--- src/rtl/mac_result_drain_pkg.sv ---
// rtl/mac_result_drain_pkg.sv - shared types, sizes and requant helper for the MAC result drain
package mac_drain_pkg;

   typedef enum logic {IDLE, EMIT} ser_state_t;

   localparam int LANES  = 4;
   localparam int LANE_W = 2;
   localparam int TAG_W  = 3;

   // Round half up, arithmetic shift, optional ReLU, saturate to w signed bits.
   // 32-bit arithmetic leaves headroom for any ACC_W up to 30.
   function automatic logic signed [31:0] requant(input logic signed [31:0] acc,
                                                  input logic [3:0]         shift,
                                                  input logic               relu,
                                                  input int                 w);
      logic signed [31:0] v;
      logic signed [31:0] hi;
      logic signed [31:0] lo;
      v  = acc;
      hi = (32'sd1 <<< (w - 1)) - 32'sd1;
      lo = -(32'sd1 <<< (w - 1));
      if (shift != 4'd0)
         v = (v + (32'sd1 <<< (shift - 4'd1))) >>> shift;
      if (relu && (v < 0))
         v = 32'sd0;
      if (v > hi)
         v = hi;
      else if (v < lo)
         v = lo;
      return v;
   endfunction

endpackage

--- src/rtl/mac_result_drain_if.sv ---
// rtl/mac_result_drain_if.sv - valid/ready byte stream carrying requantized elements and row index
interface mac_result_drain_if #(
   parameter int W = 8
);
   logic                out_valid;
   logic                out_ready;
   logic signed [W-1:0] out_data;
   logic [4:0]          out_idx;

   modport master (output out_valid, output out_data, output out_idx, input out_ready);
   modport slave  (input out_valid, input out_data, input out_idx, output out_ready);
endinterface

--- src/rtl/mac_result_drain_fifo.sv ---
// rtl/mac_result_drain_fifo.sv - synchronous tile FIFO; a push into a full FIFO succeeds only alongside a pop
module drain_fifo #(
   parameter int WIDTH = 35,
   parameter int DEPTH = 4
) (
   input  logic             clk,
   input  logic             rst,
   input  logic             push,
   input  logic [WIDTH-1:0] push_data,
   input  logic             pop,
   output logic [WIDTH-1:0] pop_data,
   output logic             full,
   output logic             empty
);
   localparam int AW = $clog2(DEPTH);

   logic [WIDTH-1:0] mem [DEPTH];
   logic [AW:0]      wr_ptr;
   logic [AW:0]      rd_ptr;
   logic             do_pop;
   logic             do_push;

   assign empty    = (wr_ptr == rd_ptr);
   assign full     = (wr_ptr[AW] != rd_ptr[AW]) && (wr_ptr[AW-1:0] == rd_ptr[AW-1:0]);
   assign do_pop   = pop && !empty;
   assign do_push  = push && (!full || do_pop);
   assign pop_data = mem[rd_ptr[AW-1:0]];

   always_ff @(posedge clk or posedge rst) begin
      if (rst) begin
         wr_ptr <= '0;
         rd_ptr <= '0;
      end else begin
         if (do_push)
            wr_ptr <= wr_ptr + 1'b1;
         if (do_pop)
            rd_ptr <= rd_ptr + 1'b1;
      end
   end

   always_ff @(posedge clk) begin
      if (do_push)
         mem[wr_ptr[AW-1:0]] <= push_data;
   end
endmodule

--- src/rtl/mac_result_drain.sv ---
// rtl/mac_result_drain.sv - captures 2x2 MAC tiles, requantizes, buffers and serializes them as a tagged byte stream
module mac_result_drain
   import mac_drain_pkg::*;
#(
   parameter int W      = 8,
   parameter int ACC_W  = 16,
   parameter int N_MACS = 4,
   parameter int DEPTH  = 4
) (
   input  logic                    clk,
   input  logic                    rst,
   input  logic [N_MACS-1:0]       valid_in,
   input  logic signed [ACC_W-1:0] acc_in_0,
   input  logic signed [ACC_W-1:0] acc_in_1,
   input  logic signed [ACC_W-1:0] acc_in_2,
   input  logic signed [ACC_W-1:0] acc_in_3,
   input  logic [TAG_W-1:0]        tile_tag,
   input  logic [3:0]              cfg_shift,
   input  logic                    cfg_relu,
   input  logic                    err_clr,
   output logic                    overflow_err,
   output logic                    partial_err,
   output logic                    busy,
   mac_result_drain_if.master      stream
);
   localparam int ENTRY_W = TAG_W + LANES * W;

   logic signed [ACC_W-1:0] acc_arr [LANES];
   logic [LANES*W-1:0]      lanes_q;
   logic                    capture;
   logic                    partial;
   logic                    stage_valid;
   logic [ENTRY_W-1:0]      stage_data;
   logic [ENTRY_W-1:0]      head;
   logic                    fifo_full;
   logic                    fifo_empty;
   logic                    load;
   logic                    drop;
   ser_state_t              state;
   ser_state_t              state_n;
   logic [LANE_W-1:0]       lane;
   logic [LANE_W-1:0]       lane_n;
   logic [ENTRY_W-1:0]      out_reg;
   logic [W-1:0]            lane_data;

   assign acc_arr[0] = acc_in_0;
   assign acc_arr[1] = acc_in_1;
   assign acc_arr[2] = acc_in_2;
   assign acc_arr[3] = acc_in_3;

   assign capture = (valid_in == '1);
   assign partial = (valid_in != '0) && !capture;

   always_comb begin
      lanes_q = '0;
      for (int i = 0; i < LANES; i++)
         lanes_q[i*W +: W] = W'(requant(32'(acc_arr[i]), cfg_shift, cfg_relu, W));
   end

   always_ff @(posedge clk or posedge rst) begin
      if (rst) begin
         stage_valid <= 1'b0;
         stage_data  <= '0;
      end else begin
         stage_valid <= capture;
         if (capture)
            stage_data <= {tile_tag, lanes_q};
      end
   end

   drain_fifo #(.WIDTH(ENTRY_W), .DEPTH(DEPTH)) u_fifo (
      .clk       (clk),
      .rst       (rst),
      .push      (stage_valid),
      .push_data (stage_data),
      .pop       (load),
      .pop_data  (head),
      .full      (fifo_full),
      .empty     (fifo_empty)
   );

   // A full FIFO still accepts the stage entry when the serializer pops in the same cycle.
   assign drop = stage_valid && fifo_full && !load;

   always_comb begin
      state_n = state;
      lane_n  = lane;
      load    = 1'b0;
      case (state)
         IDLE: begin
            if (!fifo_empty) begin
               load    = 1'b1;
               state_n = EMIT;
               lane_n  = '0;
            end
         end
         EMIT: begin
            if (stream.out_ready) begin
               lane_n = lane + 2'd1;
               if (lane == 2'd3) begin
                  if (!fifo_empty)
                     load = 1'b1;
                  else
                     state_n = IDLE;
               end
            end
         end
         default: state_n = IDLE;
      endcase
   end

   always_ff @(posedge clk or posedge rst) begin
      if (rst) begin
         state   <= IDLE;
         lane    <= '0;
         out_reg <= '0;
      end else begin
         state <= state_n;
         lane  <= lane_n;
         if (load)
            out_reg <= head;
      end
   end

   always_comb begin
      lane_data = '0;
      for (int i = 0; i < LANES; i++)
         if (lane == LANE_W'(i))
            lane_data = out_reg[i*W +: W];
   end

   assign stream.out_valid = (state == EMIT);
   assign stream.out_data  = lane_data;
   assign stream.out_idx   = {out_reg[ENTRY_W-1 -: TAG_W], lane};

   // Set beats clear when both happen in the same cycle.
   always_ff @(posedge clk or posedge rst) begin
      if (rst) begin
         overflow_err <= 1'b0;
         partial_err  <= 1'b0;
      end else begin
         if (drop)
            overflow_err <= 1'b1;
         else if (err_clr)
            overflow_err <= 1'b0;
         if (partial)
            partial_err <= 1'b1;
         else if (err_clr)
            partial_err <= 1'b0;
      end
   end

   assign busy = stage_valid || !fifo_empty || (state != IDLE);
endmodule

--- src/flat_wrapper.sv ---
// flat-port wrapper written by rule: the top's interface ports become plain ports
module mac_result_drain_flat import mac_drain_pkg::*;
#(
   parameter int W      = 8,
   parameter int ACC_W  = 16,
   parameter int N_MACS = 4,
   parameter int DEPTH  = 4
)
  (clk, rst, valid_in, acc_in_0, acc_in_1, acc_in_2, acc_in_3, tile_tag, cfg_shift, cfg_relu, err_clr, overflow_err, partial_err, busy, stream_out_valid, stream_out_data, stream_out_idx, stream_out_ready);
  mac_result_drain_if #(.W(W)) stream_i ();
  input  logic clk;
  input  logic rst;
  input  logic [N_MACS-1:0] valid_in;
  input  logic signed [ACC_W-1:0] acc_in_0;
  input  logic signed [ACC_W-1:0] acc_in_1;
  input  logic signed [ACC_W-1:0] acc_in_2;
  input  logic signed [ACC_W-1:0] acc_in_3;
  input  logic [TAG_W-1:0] tile_tag;
  input  logic [3:0] cfg_shift;
  input  logic cfg_relu;
  input  logic err_clr;
  output logic overflow_err;
  output logic partial_err;
  output logic busy;
  output wire logic [$bits(stream_i.out_valid)-1:0] stream_out_valid;
  output wire logic [$bits(stream_i.out_data)-1:0] stream_out_data;
  output wire logic [$bits(stream_i.out_idx)-1:0] stream_out_idx;
  input wire logic [$bits(stream_i.out_ready)-1:0] stream_out_ready;
  assign stream_out_valid = stream_i.out_valid;
  assign stream_out_data = stream_i.out_data;
  assign stream_out_idx = stream_i.out_idx;
  assign stream_i.out_ready = stream_out_ready;
  mac_result_drain #(.W(W), .ACC_W(ACC_W), .N_MACS(N_MACS), .DEPTH(DEPTH)) u_core (.clk(clk), .rst(rst), .valid_in(valid_in), .acc_in_0(acc_in_0), .acc_in_1(acc_in_1), .acc_in_2(acc_in_2), .acc_in_3(acc_in_3), .tile_tag(tile_tag), .cfg_shift(cfg_shift), .cfg_relu(cfg_relu), .err_clr(err_clr), .overflow_err(overflow_err), .partial_err(partial_err), .busy(busy), .stream(stream_i));
endmodule
--- config.mk ---
export PLATFORM = asap7
export DESIGN_NAME = mac_result_drain_flat
export DESIGN_NICKNAME = d
export VERILOG_FILES = /design/src/rtl/mac_result_drain_pkg.sv /design/src/rtl/mac_result_drain_if.sv /design/src/rtl/mac_result_drain_fifo.sv /design/src/rtl/mac_result_drain.sv /design/src/flat_wrapper.sv
export SDC_FILE = /design/constraint.sdc
export NUM_CORES = 1
export LEC_CHECK = 0
export BUFFER_PORTS_ARGS = -buffer_cell BUFx2_ASAP7_75t_R
export CAP_MARGIN = 20
export CELL_PAD_IN_SITES_DETAIL_PLACEMENT = 1
export CELL_PAD_IN_SITES_GLOBAL_PLACEMENT = 1
export CORE_UTILIZATION = 52
export CORNER = TC
export DETAILED_ROUTE_END_ITERATION = 8
export PLACE_DENSITY_LB_ADDON = 0.2
export SETUP_SLACK_MARGIN = 50.0
export SLEW_MARGIN = 20
export SYNTH_ARGS = -nofsm -noshare
export SYNTH_HDL_FRONTEND = slang
export SYNTH_SLANG_ARGS = --single-unit
--- constraint.sdc ---
# times in ps, capacitances in fF
create_clock -name clk -period 1735 [get_ports clk]
set_input_delay 173.5 -clock clk [delete_from_list [all_inputs] [get_ports clk]]
set_output_delay 173.5 -clock clk [all_outputs]
set_load 5 [all_outputs]
# Word-level counts from Yosys, hierarchy flattened
# Memory sizes are Yosys's and may differ from the RTL's. A register that Yosys moved wholly into a read port is not among the register bits.
# Cells that the tools add are included.
# W data, S select, Z words.
[op_classes]
addsub = 8
order_cmp = 12
n_eq_ne = 9
shift = 5
mux = 35
bitwise_logic = 1
n_reduce_logical = 23
[ops]
columns = ["op", "n"]
rows = [
  ["$mux W32", 8],
  ["$add A16 B32 Y32", 4],
  ["$gt A32 B8 Y1 const B", 4],
  ["$lt A32 B1 Y1 const B", 4],
  ["$lt A32 B8 Y1 const B", 4],
  ["$sshr A32 B4 Y32", 4],
  ["$mux W8", 12],
  ["$sshl A2 B4 Y32 const A", 1],
  ["$logic_and A1 B1 Y1", 10],
  ["$mux W1", 10],
  ["$reduce_bool A4 Y1", 2],
  ["$add A3 B1 Y3 const B", 2],
  ["$eq A2 B2 Y1 const B", 2],
  ["$eq A4 B4 Y1 const B", 1],
  ["$logic_not A1 Y1", 4],
  ["$mux W2", 2],
  ["$ne A2 B2 Y1 const B", 2],
  ["$pmux W1 S2", 2],
  ["$pmux W2 S2", 1],
  ["$reduce_bool A2 Y1", 2],
  ["$sub A4 B1 Y4 const B", 1],
  ["$eq A3 B3 Y1", 1],
  ["$logic_or A1 B1 Y1", 3],
  ["$add A2 B1 Y2 const B", 1],
  ["other kinds (6)", 6],
]
[word_totals]
register_bits = 47
ramBits = 140
inputBits = 80
output_inout_bits = 17
elab_cells = 102
mem_count = 1
[memory_table]
columns = ["name", "depth", "word_bits", "rd", "rd_clocked_by_memory_dff", "wr", "line_no", "source"]
rows = [
  ["u_core.u_fifo.mem", 4, 35, 1, 1, 1, "mac_result_drain_fifo.sv:17", "logic [WIDTH-1:0] mem [DEPTH];"],
]

# Logic depth before layout (Yosys ltp)
# Gate-level depths: netlist of the first run.
[logic_depth]
ltp_word = 11
mapped_depth = 25
ltp_nobuf = 18

# Cells and area by module
# A second synthesis of the first run with hierarchy kept.
[unflattened]
cells_unflattened = 2555
area_unflattened_um2 = 304.008
[by_module_without_submodules]
columns = ["mod", "n_inst", "cells_per_inst", "area_each_um2", "seq_area_each_um2"]
rows = [
  ["mac_result_drain", 1, 1776, 203.143, 28.810],
  ["drain_fifo", 1, 779, 100.864, 43.098],
]

# Least setup slack after synthesis of the first run
# No wires, ideal clock.
[synth_timing]
path_type = "in2reg"
start = "input port cfg_shift[0]"
end = "register u_core.stage_data[19]"
setup_time_ps = 20.5
arrival_ps = 936.7
t_required_ps = 1714.5
path_slack_ps = 777.8
path_stages = 25
path_buffers = 8
path_cell_list = "BUFx6f INVx4 BUFx3 BUFx3 BUFx2 BUFx2 BUFx2 BUFx2 AND3x1 FAx1 INVx1 AO32x1 AOI22x1 OA211x2 BUFx3 AO21x1 OR4x1 NAND2x2 AO221x1 AO221x1 AND4x1 AND4x1 OR4x1 AND4x2 AO221x2"
[synth_between]
elab_chain_cells = 11
elab_cells_between_ends = 13
classes_between = "2 x add/sub; 3 x order compare; 2 x shift; 4 x mux; 2 x reduce/logical"
[synth_lines]
columns = ["element", "line_no", "source"]
rows = [
  ["start, declared", "flat_wrapper.sv:19", "input logic [3:0] cfg_shift;"],
  ["$sub A4 B1 Y4", "mac_result_drain_pkg.sv:23", "v = (v + (32'sd1 <<< (shift - 4'd1))) >>> shift;"],
  ["$sshl A2 B4 Y32", "mac_result_drain_pkg.sv:23", ""],
  ["$add A16 B32 Y32", "mac_result_drain_pkg.sv:23", ""],
  ["$sshr A32 B4 Y32", "mac_result_drain_pkg.sv:23", ""],
  ["$mux W32 *", "mac_result_drain_pkg.sv:22", "if (shift != 4'd0)"],
  ["$lt A32 B1 Y1", "mac_result_drain_pkg.sv:24", "if (relu && (v < 0))"],
  ["$logic_and A1 B1 Y1", "mac_result_drain_pkg.sv:24", ""],
  ["$mux W32 *", "mac_result_drain_pkg.sv:24", ""],
  ["$lt A32 B8 Y1", "mac_result_drain_pkg.sv:28", "else if (v < lo)"],
  ["$mux W8", "mac_result_drain_pkg.sv:28", ""],
  ["$mux W8 *", "mac_result_drain_pkg.sv:26", "if (v > hi)"],
  ["end signal, assigned", "mac_result_drain.sv:67", "stage_data <= {tile_tag, lanes_q};"],
  ["end, declared", "mac_result_drain.sv:33", "logic [ENTRY_W-1:0] stage_data;"],
]
# Every way passes the cells marked *; elsewhere a longest branch is shown, timed or not.
# A chain may end at the register's enable or synchronous reset.

# Worst setup path in the final report of the first run
[layout_timing]
start = "input port cfg_shift[3]"
end = "register u_core.stage_data[21]"
# Same word-level chain as after synthesis.

==> results of run 1 <==
## worst paths after layout
check | slack [ps] | end | startpoint | cells past startpoint
worst max-delay path | 750 | u_core.stage_data[21]$_DFFE_PP0P_ | cfg_shift[3] | 20
worst min-delay path | 51 | u_core.u_fifo.mem[1][7]$_DFFE_PP_ | u_core.u_fifo.mem[1][7]$_DFFE_PP_ | 1
min in group asynchronous | 110 | u_core.stage_data[32]$_DFFE_PP0P_ | rst | 2
worst min register to register | 51 | u_core.u_fifo.mem[1][7]$_DFFE_PP_ | u_core.u_fifo.mem[1][7]$_DFFE_PP_ | 1
worst max register to register | 1217 | u_core.u_fifo.mem[1][33]$_DFFE_PP_ | u_core.u_fifo.rd_ptr[0]$_DFFE_PP0P_ | 9
max in group asynchronous | 1480 | u_core.stage_data[29]$_DFFE_PP0P_ | rst | 3
## power by group
group / internal, mW / leakage, nW / switching [mW] / total [mW]
logic: 0.191 / 196 / 0.194 / 0.385
registers: 0.260 / 46.9 / 0.0537 / 0.314
clock network: 0.0551 / 7.03 / 0.0499 / 0.105
total: 0.506 / 250 / 0.298 / 0.804
## per-layer routing
metal  wire length, µm  track usage (%)  up-vias
M1                   -                -     9413
M2                3167            32.78    14640
M3                4600            32.10     1646
M4                 823            1.987      149
M5                 212            2.507        2
M6                   0                0        2
M7                   1                0        -
## logic make-up (layout without fill, tap and decap cells)
logic type | after synthesis | after routing
XOR/XNOR | 91 | 91
flip-flops | 222 | 222
adder cells (fa/ha/maj) | 8 | 8
other | 1 | 82
AO/OA/AOI/OAI | 939 | 939
buffers and inverters | 410 | 321
AND/OR/NAND/NOR | 969 | 969
## cell usage after synthesis (all sizes together) (79+ instances only)
library cell	number
AND2	174
AND3	139
AO21	180
AOI21	121
BUF	228
DFFASRHQN	82
DFFHQN	140
INV	182
NAND2	261
OA21	197
OA211	144
OR3	120
XNOR2	79
## critical path, delay by kind of cell
kind,cells,cell delay (ps)
buffers and inverters,3,202
adder cells (fa/ha/maj),1,32
AO/OA/AOI/OAI,8,279
AND/OR/NAND/NOR,8,332
## layout make-up
type                    count  area, µm²
multi-input cells        2007      220.2
repair buffers            119      9.696
well taps                 182      5.307
tie cells                  82      3.587
fillers                  4332      283.0
inverters                 182      8.063
clock buffers              20      4.651
flip-flops and latches    222      71.91
## placed cells by master, fill, tap and decap left out, types with 18 or more instances in the layout
cell type    Yosys  final
OR2x2           67     67
OR3x1          120    120
AND3x1         139    139
NAND2x1        259    259
AND4x1          58     58
OA31x2          23     23
OA211x2        144    144
BUFx3           21     18
NOR2x1          54     54
XNOR2x2         78     78
DFFASRHQNx1     82     82
NAND3x1         18     18
AO31x2          24     24
AOI22x1         23     23
AOI21x1        121    121
OAI21x1         40     40
AO221x1         36     36
OA21x2         197    197
OR4x1           46     46
AOI211x1        34     34
AND2x2         170    170
DFFHQNx1       140    140
AO21x1         180    179
TIEHIx1          1     82
INVx1          179    177
AO32x1          35     35
BUFx2          194     95
## through the flow
| stage | area [µm²] | hold slack [ps] | utilization (%) | instances | worst slack [ps] |
|---|---|---|---|---|---|
| finish | 323.4 | 51.48 | 53.33 | 2814 | 750.2 |
| global route | 323.4 | 52.76 | 53.33 | 2814 | 740.6 |
| CTS | 322.7 | 51.86 | 53.21 | 2811 | 772.5 |
| detailed placement | 318.0 | 51.96 | 52.45 | 2791 | 689.7 |
| global placement | 318.0 | 51.29 | 52.45 | 2791 | 697.8 |
| floorplan | 321.4 | 50.25 | - | 2721 | 777.8 |
==> metrics, run 1 <==
Rows 91; pin count of the biggest net entering global routing 110; TritonCTS clock tree done; post-route DRC violation count 0; Routed Antenna Nets 0; critical path startpoint category input port; Adder-Cell Fraction of Synth Area 0.4219%; clock sinks 222; post_cts resized 0; die area 714.2 µm²; first-pass GRT wire length 13160 µm; Post-synth top flop DFFHQNx1; Setup CP Type in2reg; Max clock buf depth 3; RSZ-0062 raised after global routing no; CP peak stage delay 106 ps; Chip Width 26.73 µm; Synth top area share 12.84%; routed via count 25860; Root Buffer BUFx8; Post-Route WL 8805 µm; ys async rst share 36.94%; worst skew pair latency 81 ps; Leak 250.3 nW; share of layout cells above drive strength 1 34.92%; nets 2710; Largest register FFs 140; Worst Skew 7.238 ps; Inserted Clock Buffers 12; final RePlAce weighted congestion 0.6053; power density over the cells 2487 nW/µm²; worst-margin pin slew 250.7 ps; CP max-delay cell BUFx3; Starting Density 52.43%; drt wl/cell 3.129 µm; Max Slew Vio Count 0; worst-path cell chain BUFx2 -> BUFx3 -> NOR2x2 -> AND3x1 -> AND2x2 -> FAx1 -> INVx1 -> AO32x1 -> AOI22x1 -> OA211x2 -> AO21x1 -> AOI221x1 -> NAND2x2 -> AO221x1 -> AO221x1 -> AND4x1 -> AND4x1 -> OR4x1 -> AND4x2 -> AO221x2; CTS clk-pin slew, worst paths 20 ps; CP Data Required Time 1793 ps; Setup Fix Bufs, Post-CTS 0; Via density 9.188; Hold WC Path Type reg2reg; area grow syn2layout 1.724%; Worst IR Drop VDD 1.853 mV; setup_tns 0 ps; hpwl dp 6346 µm; Core ar. 606.3 µm²; fmax 1.015 GHz; post-synthesis compound-gate area fraction 36.09%; worst endpoint data arrival time 1043 ps; port bufs 96; critical path peak fanout 61; hold_buf cts 0; YS warnings 1; die height 26.73 µm; XOR/XNOR Fraction of Synth Area 4.595%; # Max-Cap Violations 0; Mapped Cells 2640; Yosys reg bits 222; Tmin final 984.8 ps; Final Power 0.8044 mW; H-tree lvl count 1; setup violators final 0; outcome completed; GR Util All Layers 14.42%; Max-slew headroom 21.65%; Synth area leaders DFFHQNx1 13%, DFFASRHQNx1 9.8%, NAND2x1 7.1%, OA21x2 6.3%, OA211x2 5.3%; Hold Fails Final Rpt 0; average cell area after synthesis 0.1204 µm²; starting DRC count in detailed routing 624; total grt overflow 0; Boundary Pins 97; Ant. Diodes 0; vias in the first global route 23360; Worst setup EP type flip-flop; first drt pass iteration count 6; sequential area share after synthesis 22.62%; Yosys top cell by area DFFHQNx1; number of distinct library cells after synthesis 54; final worst-path cycle share 56.76%; Simple-Gate Fraction of Synth Area 28.15%; Mapped Area 317.9 µm²; largest family of logic cells by synthesized area compound AO/OA/AOI/OAI gates
Note: power is estimated with default switching activity, not from simulation.
==> inputs of run 2 (changes only) <==
--- a/config.mk
+++ b/config.mk
@@ -9,7 +9,7 @@
 export CAP_MARGIN = 20
 export CELL_PAD_IN_SITES_DETAIL_PLACEMENT = 1
 export CELL_PAD_IN_SITES_GLOBAL_PLACEMENT = 1
-export CORE_UTILIZATION = 52
+export CORE_UTILIZATION = 50
 export CORNER = TC
 export DETAILED_ROUTE_END_ITERATION = 8
 export PLACE_DENSITY_LB_ADDON = 0.2
==> constraint.sdc (replaced) <==
# times in ps, capacitances in fF
create_clock -name clk -period 990 [get_ports clk]
set_input_delay 99 -clock clk [delete_from_list [all_inputs] [get_ports clk]]
set_output_delay 99 -clock clk [all_outputs]
set_load 5 [all_outputs]
==> metrics, run 2 (synthesis gave the netlist of run 1 again) <==
outcome completed; Core ar. 631.9 µm²; clock sinks 222; final RePlAce weighted congestion 0.6210; setup_tns 0 ps; post-route DRC violation count 0; first drt pass iteration count 4; final worst-path cycle share 79.94%; Hold Fails Final Rpt 0; Boundary Pins 97; RSZ-0062 raised after global routing no; total grt overflow 0; part of the power in the clock network 12.6%; Cell Int Power 0.8814 mW; Setup Fix Bufs, Post-CTS 0; hold_buf cts 0; Chip Width 27.22 µm; P_sw 0.5205 mW; Largest register FFs 140; die height 27.22 µm; power density over the cells 4315 nW/µm²; Tmin final 791.4 ps; vias in the first global route 23420; Post-Route WL 8921 µm; drt wl/cell 3.107 µm; Hold WC Path Type in2reg; Root Buffer BUFx8; area grow syn2layout 2.220%; TritonCTS clock tree done; # Max-Cap Violations 0; Via density 8.947; Worst setup EP type flip-flop; CTS clk-pin slew, worst paths 22 ps; share of layout cells above drive strength 1 35.06%; critical path startpoint category input port; most frequent cells in the layout 259 x NAND2x1, 197 x OA21x2, 179 x AO21x1; Max-slew headroom 21.74%; CP peak stage delay 96 ps; die area 740.7 µm²; sequential power share 39.2%; port bufs 96; routed via count 25690; Inserted Clock Buffers 12; starting DRC count in detailed routing 641; Util after Layout 51.43%; Max clock buf depth 3; Worst Skew 7.085 ps; first-pass GRT wire length 13360 µm; post_cts resized 0; CP Data Required Time 1049 ps; switching share of total power 37.12%; worst-path cell chain BUFx3 -> BUFx3 -> AND3x1 -> AOI22x1 -> OA211x2 -> AO21x1 -> OR4x1 -> NAND2x2 -> AO221x1 -> AO221x1 -> AND4x1 -> AND4x1 -> OR4x1 -> AND4x2 -> AO221x2; Max Slew Vio Count 0; most common cell after layout, fill and taps aside NAND2x1; Ant. Diodes 0; fmax 1.264 GHz; CP max-delay cell BUFx3; worst endpoint data arrival time 850 ps; Worst IR Drop VDD 4.176 mV; Setup CP Type in2reg; GR Util All Layers 14.13%; worst-margin pin slew 250.4 ps; worst skew pair latency 80 ps; nets 2716; hpwl dp 6537 µm; Logic pwr share 48.2%; Leak 250.2 nW; Rows 93; pin count of the biggest net entering global routing 110; setup violators final 0; H-tree lvl count 1; Routed Antenna Nets 0; Starting Density 50.31%; critical path peak fanout 54
## run 2: cell count changes in the layout (fill, tap and decap cells not counted), sizes merged
| cell | delta |
|---|---|
| BUF | +5 |
| INV | +1 |
## run 2: critical path: cells and delay by family
family,cells,cell delay [ps]
AO/OA/AOI/OAI,6,255
buffers and inverters,2,159
AND/OR/NAND/NOR,7,309
## run 2: worst paths after layout
| path | from | to | slack (ps) | depth (start not counted) |
|---|---|---|---|---|
| setup reg to reg | u_core.u_fifo.rd_ptr[0]$_DFFE_PP0P_ | u_core.u_fifo.mem[1][5]$_DFFE_PP_ | 429 | 9 |
| hold reg to reg | u_core.u_fifo.mem[1][17]$_DFFE_PP_ | u_core.u_fifo.mem[1][17]$_DFFE_PP_ | 51 | 1 |
| hold / removal | tile_tag[2] | u_core.stage_data[34]$_DFFE_PP0P_ | 39 | 2 |
| min in group asynchronous | rst | u_core.u_fifo.rd_ptr[2]$_DFFE_PP0P_ | 53 | 2 |
| max in group asynchronous | rst | u_core.stage_data[25]$_DFFE_PP0P_ | 791 | 3 |
| setup / recovery | cfg_shift[3] | u_core.stage_data[21]$_DFFE_PP0P_ | 199 | 15 |
## run 2: metrics by stage
stage               hold WS, ps  setup WS [ps]  cell area, µm²  instances  power [mW]
floorplan                 50.25          107.3           321.4       2721       1.147
global placement          51.30          152.3           320.3       2849       1.215
detailed placement        51.89          141.5           320.5       2851       1.231
CTS                       39.99          222.6           325.0       2871       1.403
global route              35.64          189.4           325.0       2871       1.449
finish                    38.63          198.6           325.0       2871       1.402
## run 2: layout make-up
type                            instances  area, µm²
Fill cell                            4395      306.9
Clock buffer                           19      4.345
Clock inverter                          1    0.07290
Sequential cell                       222      71.91
Tie cell                               82      3.587
Inverter                              182      8.063
Multi-Input combinational cell       2007      220.2
Tap cell                              233      6.794
Timing Repair Buffer                  125      10.02
## run 2: metal layers
layer | vias up | wire [µm] | track usage, %
M1 | 9426 | - | -
M2 | 14540 | 3242 | 32.77
M3 | 1577 | 4636 | 31.10
M4 | 143 | 847 | 1.926
M5 | 0 | 193 | 2.181
M6 | 0 | 0 | 0
M7 | - | 0 | 0
## run 2: power groups by stage
| stage | Clock [mW] | Sequential, mW | Combinational (mW) |
|---|---|---|---|
| after detailed placement | 0 | 0.560 | 0.672 |
| after global routing | 0.185 | 0.557 | 0.707 |
| after global placement | 0 | 0.556 | 0.659 |
| final | 0.177 | 0.549 | 0.676 |
| after floorplan | 0 | 0.537 | 0.610 |
| after CTS | 0.179 | 0.551 | 0.674 |
==> inputs of run 3 (changes only) <==
--- a/config.mk
+++ b/config.mk
@@ -5,6 +5,7 @@
 export SDC_FILE = /design/constraint.sdc
 export NUM_CORES = 1
 export LEC_CHECK = 0
+export ABC_AREA = 1
 export BUFFER_PORTS_ARGS = -buffer_cell BUFx2_ASAP7_75t_R
 export CAP_MARGIN = 20
 export CELL_PAD_IN_SITES_DETAIL_PLACEMENT = 1
==> constraint.sdc (replaced) <==
# times in ps, capacitances in fF
create_clock -name clk -period 750 [get_ports clk]
set_input_delay 75 -clock clk [delete_from_list [all_inputs] [get_ports clk]]
set_output_delay 75 -clock clk [all_outputs]
set_load 5 [all_outputs]
==> metrics, run 3 <==
final RePlAce weighted congestion 0.5932; fmax 1.531 GHz; Starting Density 50.73%; Core ar. 637.3 µm²; final setup margin 96.71 ps; Yosys reg bits 222; ys async rst share 36.94%; Worst Skew 8.311 ps; worst-path cell chain BUFx3 -> INVx4 -> NAND3x1 -> NOR2x1 -> FAx1 -> INVx1 -> NAND3x1 -> AOI21x1 -> NAND3x1 -> INVx1 -> OAI21x1 -> AOI21x1 -> INVx1 -> NAND3x1 -> AOI21x1 -> OAI21x1 -> NAND3x1 -> INVx1 -> NAND2x1 -> NOR2x1 -> NAND2x1 -> AOI21x1 -> AOI21x1; switching share of total power 39.62%; M4 Track Usage GR 0.9406%; critical path startpoint cfg_shift[2]; dpl ws 24.61 ps; first-pass GRT wire length 11790 µm; Largest delay share family, worst path simple AND/OR/NAND/NOR gates; drt wl/cell 2.380 µm; Ant. Diodes 0; setup violators final 0; total grt overflow 0; RSZ-0062 raised after global routing no; busiest grt layer M2; clock sinks 222; number of distinct library cells after synthesis 48; Worst setup EP type flip-flop; routed via count 23390; buffer and inverter count on the worst path 6; worst endpoint data arrival time 708 ps; YS warnings 1; Cell Int Power 1.161 mW; vias in the first global route 22310; most frequent cells in the layout 437 x NOR2x1, 353 x INVx1, 343 x AOI21x1; count leader, synth NOR2x1; R2R Path Start u_core.lane[1]$_DFFE_PP0P_; H-tree lvl count 1; Yosys top cell by area DFFHQNx1; outcome completed; Max Slew Vio Count 0; critical path startpoint category input port; die height 27.43 µm; Setup Fix Bufs, Post-CTS 0; Largest register FFs 140; pin count of the biggest net entering global routing 86; M3 Resource Use GR 26.00%; most common cell after layout, fill and taps aside NOR2x1; M2 global-route usage 28.25%; first drt pass iteration count 6; Setup CP Type in2reg; final worst-path cycle share 87.11%; # Max-Cap Violations 0; hpwl dp 6037 µm; Post-Route WL 7434 µm; die area 752.2 µm²; Logic pwr share 49.2%; TritonCTS clock tree done; Mapped Cells 2789; CP Data Required Time 804 ps; sequential power share 38.7%; Via density 7.488; GR Util All Layers 11.80%; Chip Width 27.43 µm; most frequent cells after synthesis 437 x NOR2x1, 355 x INVx1, 343 x AOI21x1; Max clock buf depth 3; Hold Fails Final Rpt 0; area grow syn2layout 4.266%; setup_tns 0 ps; Worst IR Drop VDD 3.089 mV; Leak 240.4 nW; power density over the cells 5704 nW/µm²; CP peak stage delay 52 ps; hold_buf cts 0; sequential area share after synthesis 22.24%; port bufs 96; P_sw 0.7617 mW; Rows 93; Routed Antenna Nets 0; critical path peak fanout 12; post-route DRC violation count 0; Synth top area share 12.63%; average cell area after synthesis 0.1159 µm²; Hold WC Path Type in2async; Synth area leaders DFFHQNx1 13%, AOI21x1 12%, NOR2x1 12%, OAI21x1 10%, DFFASRHQNx1 9.6%; Max-slew headroom 16.85%; CTS clk-pin slew, worst paths 17 ps; nets 2968; Boundary Pins 97; starting DRC count in detailed routing 385; CP max-delay cell NOR2x1; part of the power in the clock network 12.2%; Root Buffer BUFx8; Post-synth top flop DFFHQNx1; Inserted Clock Buffers 13; worst-margin pin slew 266.1 ps; Mapped Area 323.3 µm²; Tmin final 653.3 ps; share of layout cells above drive strength 1 14.53%; post_cts resized 0; worst skew pair latency 80 ps
run 3: cell types whose count changed after synthesis, moves of 84 or more:
| cell | previous run | this run |
|---|---|---|
| OA211x2 | 144 | 6 |
| AO21x1 | 180 | 280 |
| OAI21x1 | 40 | 284 |
| NOR2x1 | 54 | 437 |
| INVx1 | 179 | 355 |
| OA21x2 | 197 | 41 |
| AND2x2 | 170 | 45 |
| BUFx2 | 194 | 88 |
| OR3x1 | 120 | 14 |
| XOR2x2 | 12 | 96 |
| AOI21x1 | 121 | 343 |
| AND3x1 | 139 | 15 |
run 3: path summary, 6_finish.rpt:
check | depth (start not counted) | slack [ps] | to
max in group asynchronous | 3 | 584 | u_core.stage_data[6]$_DFFE_PP0P_
min in group clk | 2 | 15 | u_core.stage_data[33]$_DFFE_PP0P_
hold / removal | 2 | 14 | u_core.out_reg[32]$_DFFE_PP0P_
setup / recovery | 23 | 97 | u_core.stage_data[18]$_DFFE_PP0P_
hold reg to reg | 2 | 70 | u_core.overflow_err$_DFFE_PP0P_
setup reg to reg | 10 | 194 | u_core.u_fifo.mem[1][0]$_DFFE_PP_
run 3: routing by layer:
layer / up-vias / routed length (µm) / share of wire [%]
M1: 9239 / - / -
M2: 13240 / 3020 / 41
M3: 835 / 3888 / 52
M4: 74 / 399 / 5.4
M5: 0 / 126 / 1.7
M6: 0 / 0 / 0
M7: - / 0 / 0
run 3: power by group through the flow:
stage                     registers (mW)  logic (mW)  clock network [mW]
final                              0.743       0.945               0.234
after global routing               0.753       0.996               0.245
after CTS                          0.745       0.949               0.236
after detailed placement           0.756       0.946                   0
after global placement             0.751       0.925                   0
after floorplan                    0.736       0.832                   0
run 3: logic make-up after synthesis:
logic type	count (synthesis)	share of synthesized area (%)
DFF	222	22.24
buffers and inverters	506	9.016
and+or+nand+nor	923	28.17
other	1	0.01353
xor gates and xnor gates	109	5.408
adders and majority gates	10	0.4961
AOI/OAI and AO/OA	1018	34.66
run 3: cell type report:
type / count / area (µm²)
multi-input combinational: 2060 / 222.2
tie: 82 / 3.587
tap: 233 / 6.794
inverter: 369 / 16.53
fill: 4675 / 300.2
sequential: 222 / 71.91
clock buffer: 17 / 4.053
clock inverter: 4 / 0.6124
timing repair buffer: 136 / 11.40
run 3: stage by stage:
step | hold WS, ps | cell area (µm²) | power [mW] | instances | util [%]
2_1_floorplan | 69.86 | 326.8 | 1.568 | 2870 | -
6_report | 13.88 | 337.1 | 1.923 | 3123 | 52.89
4_1_cts | 11.96 | 337.1 | 1.930 | 3123 | 52.89
5_1_grt | 11.01 | 337.1 | 1.994 | 3123 | 52.89
3_5_place_dp | 71.19 | 332.4 | 1.702 | 3102 | 52.16
3_3_place_gp | 71.41 | 332.0 | 1.676 | 3099 | 52.09
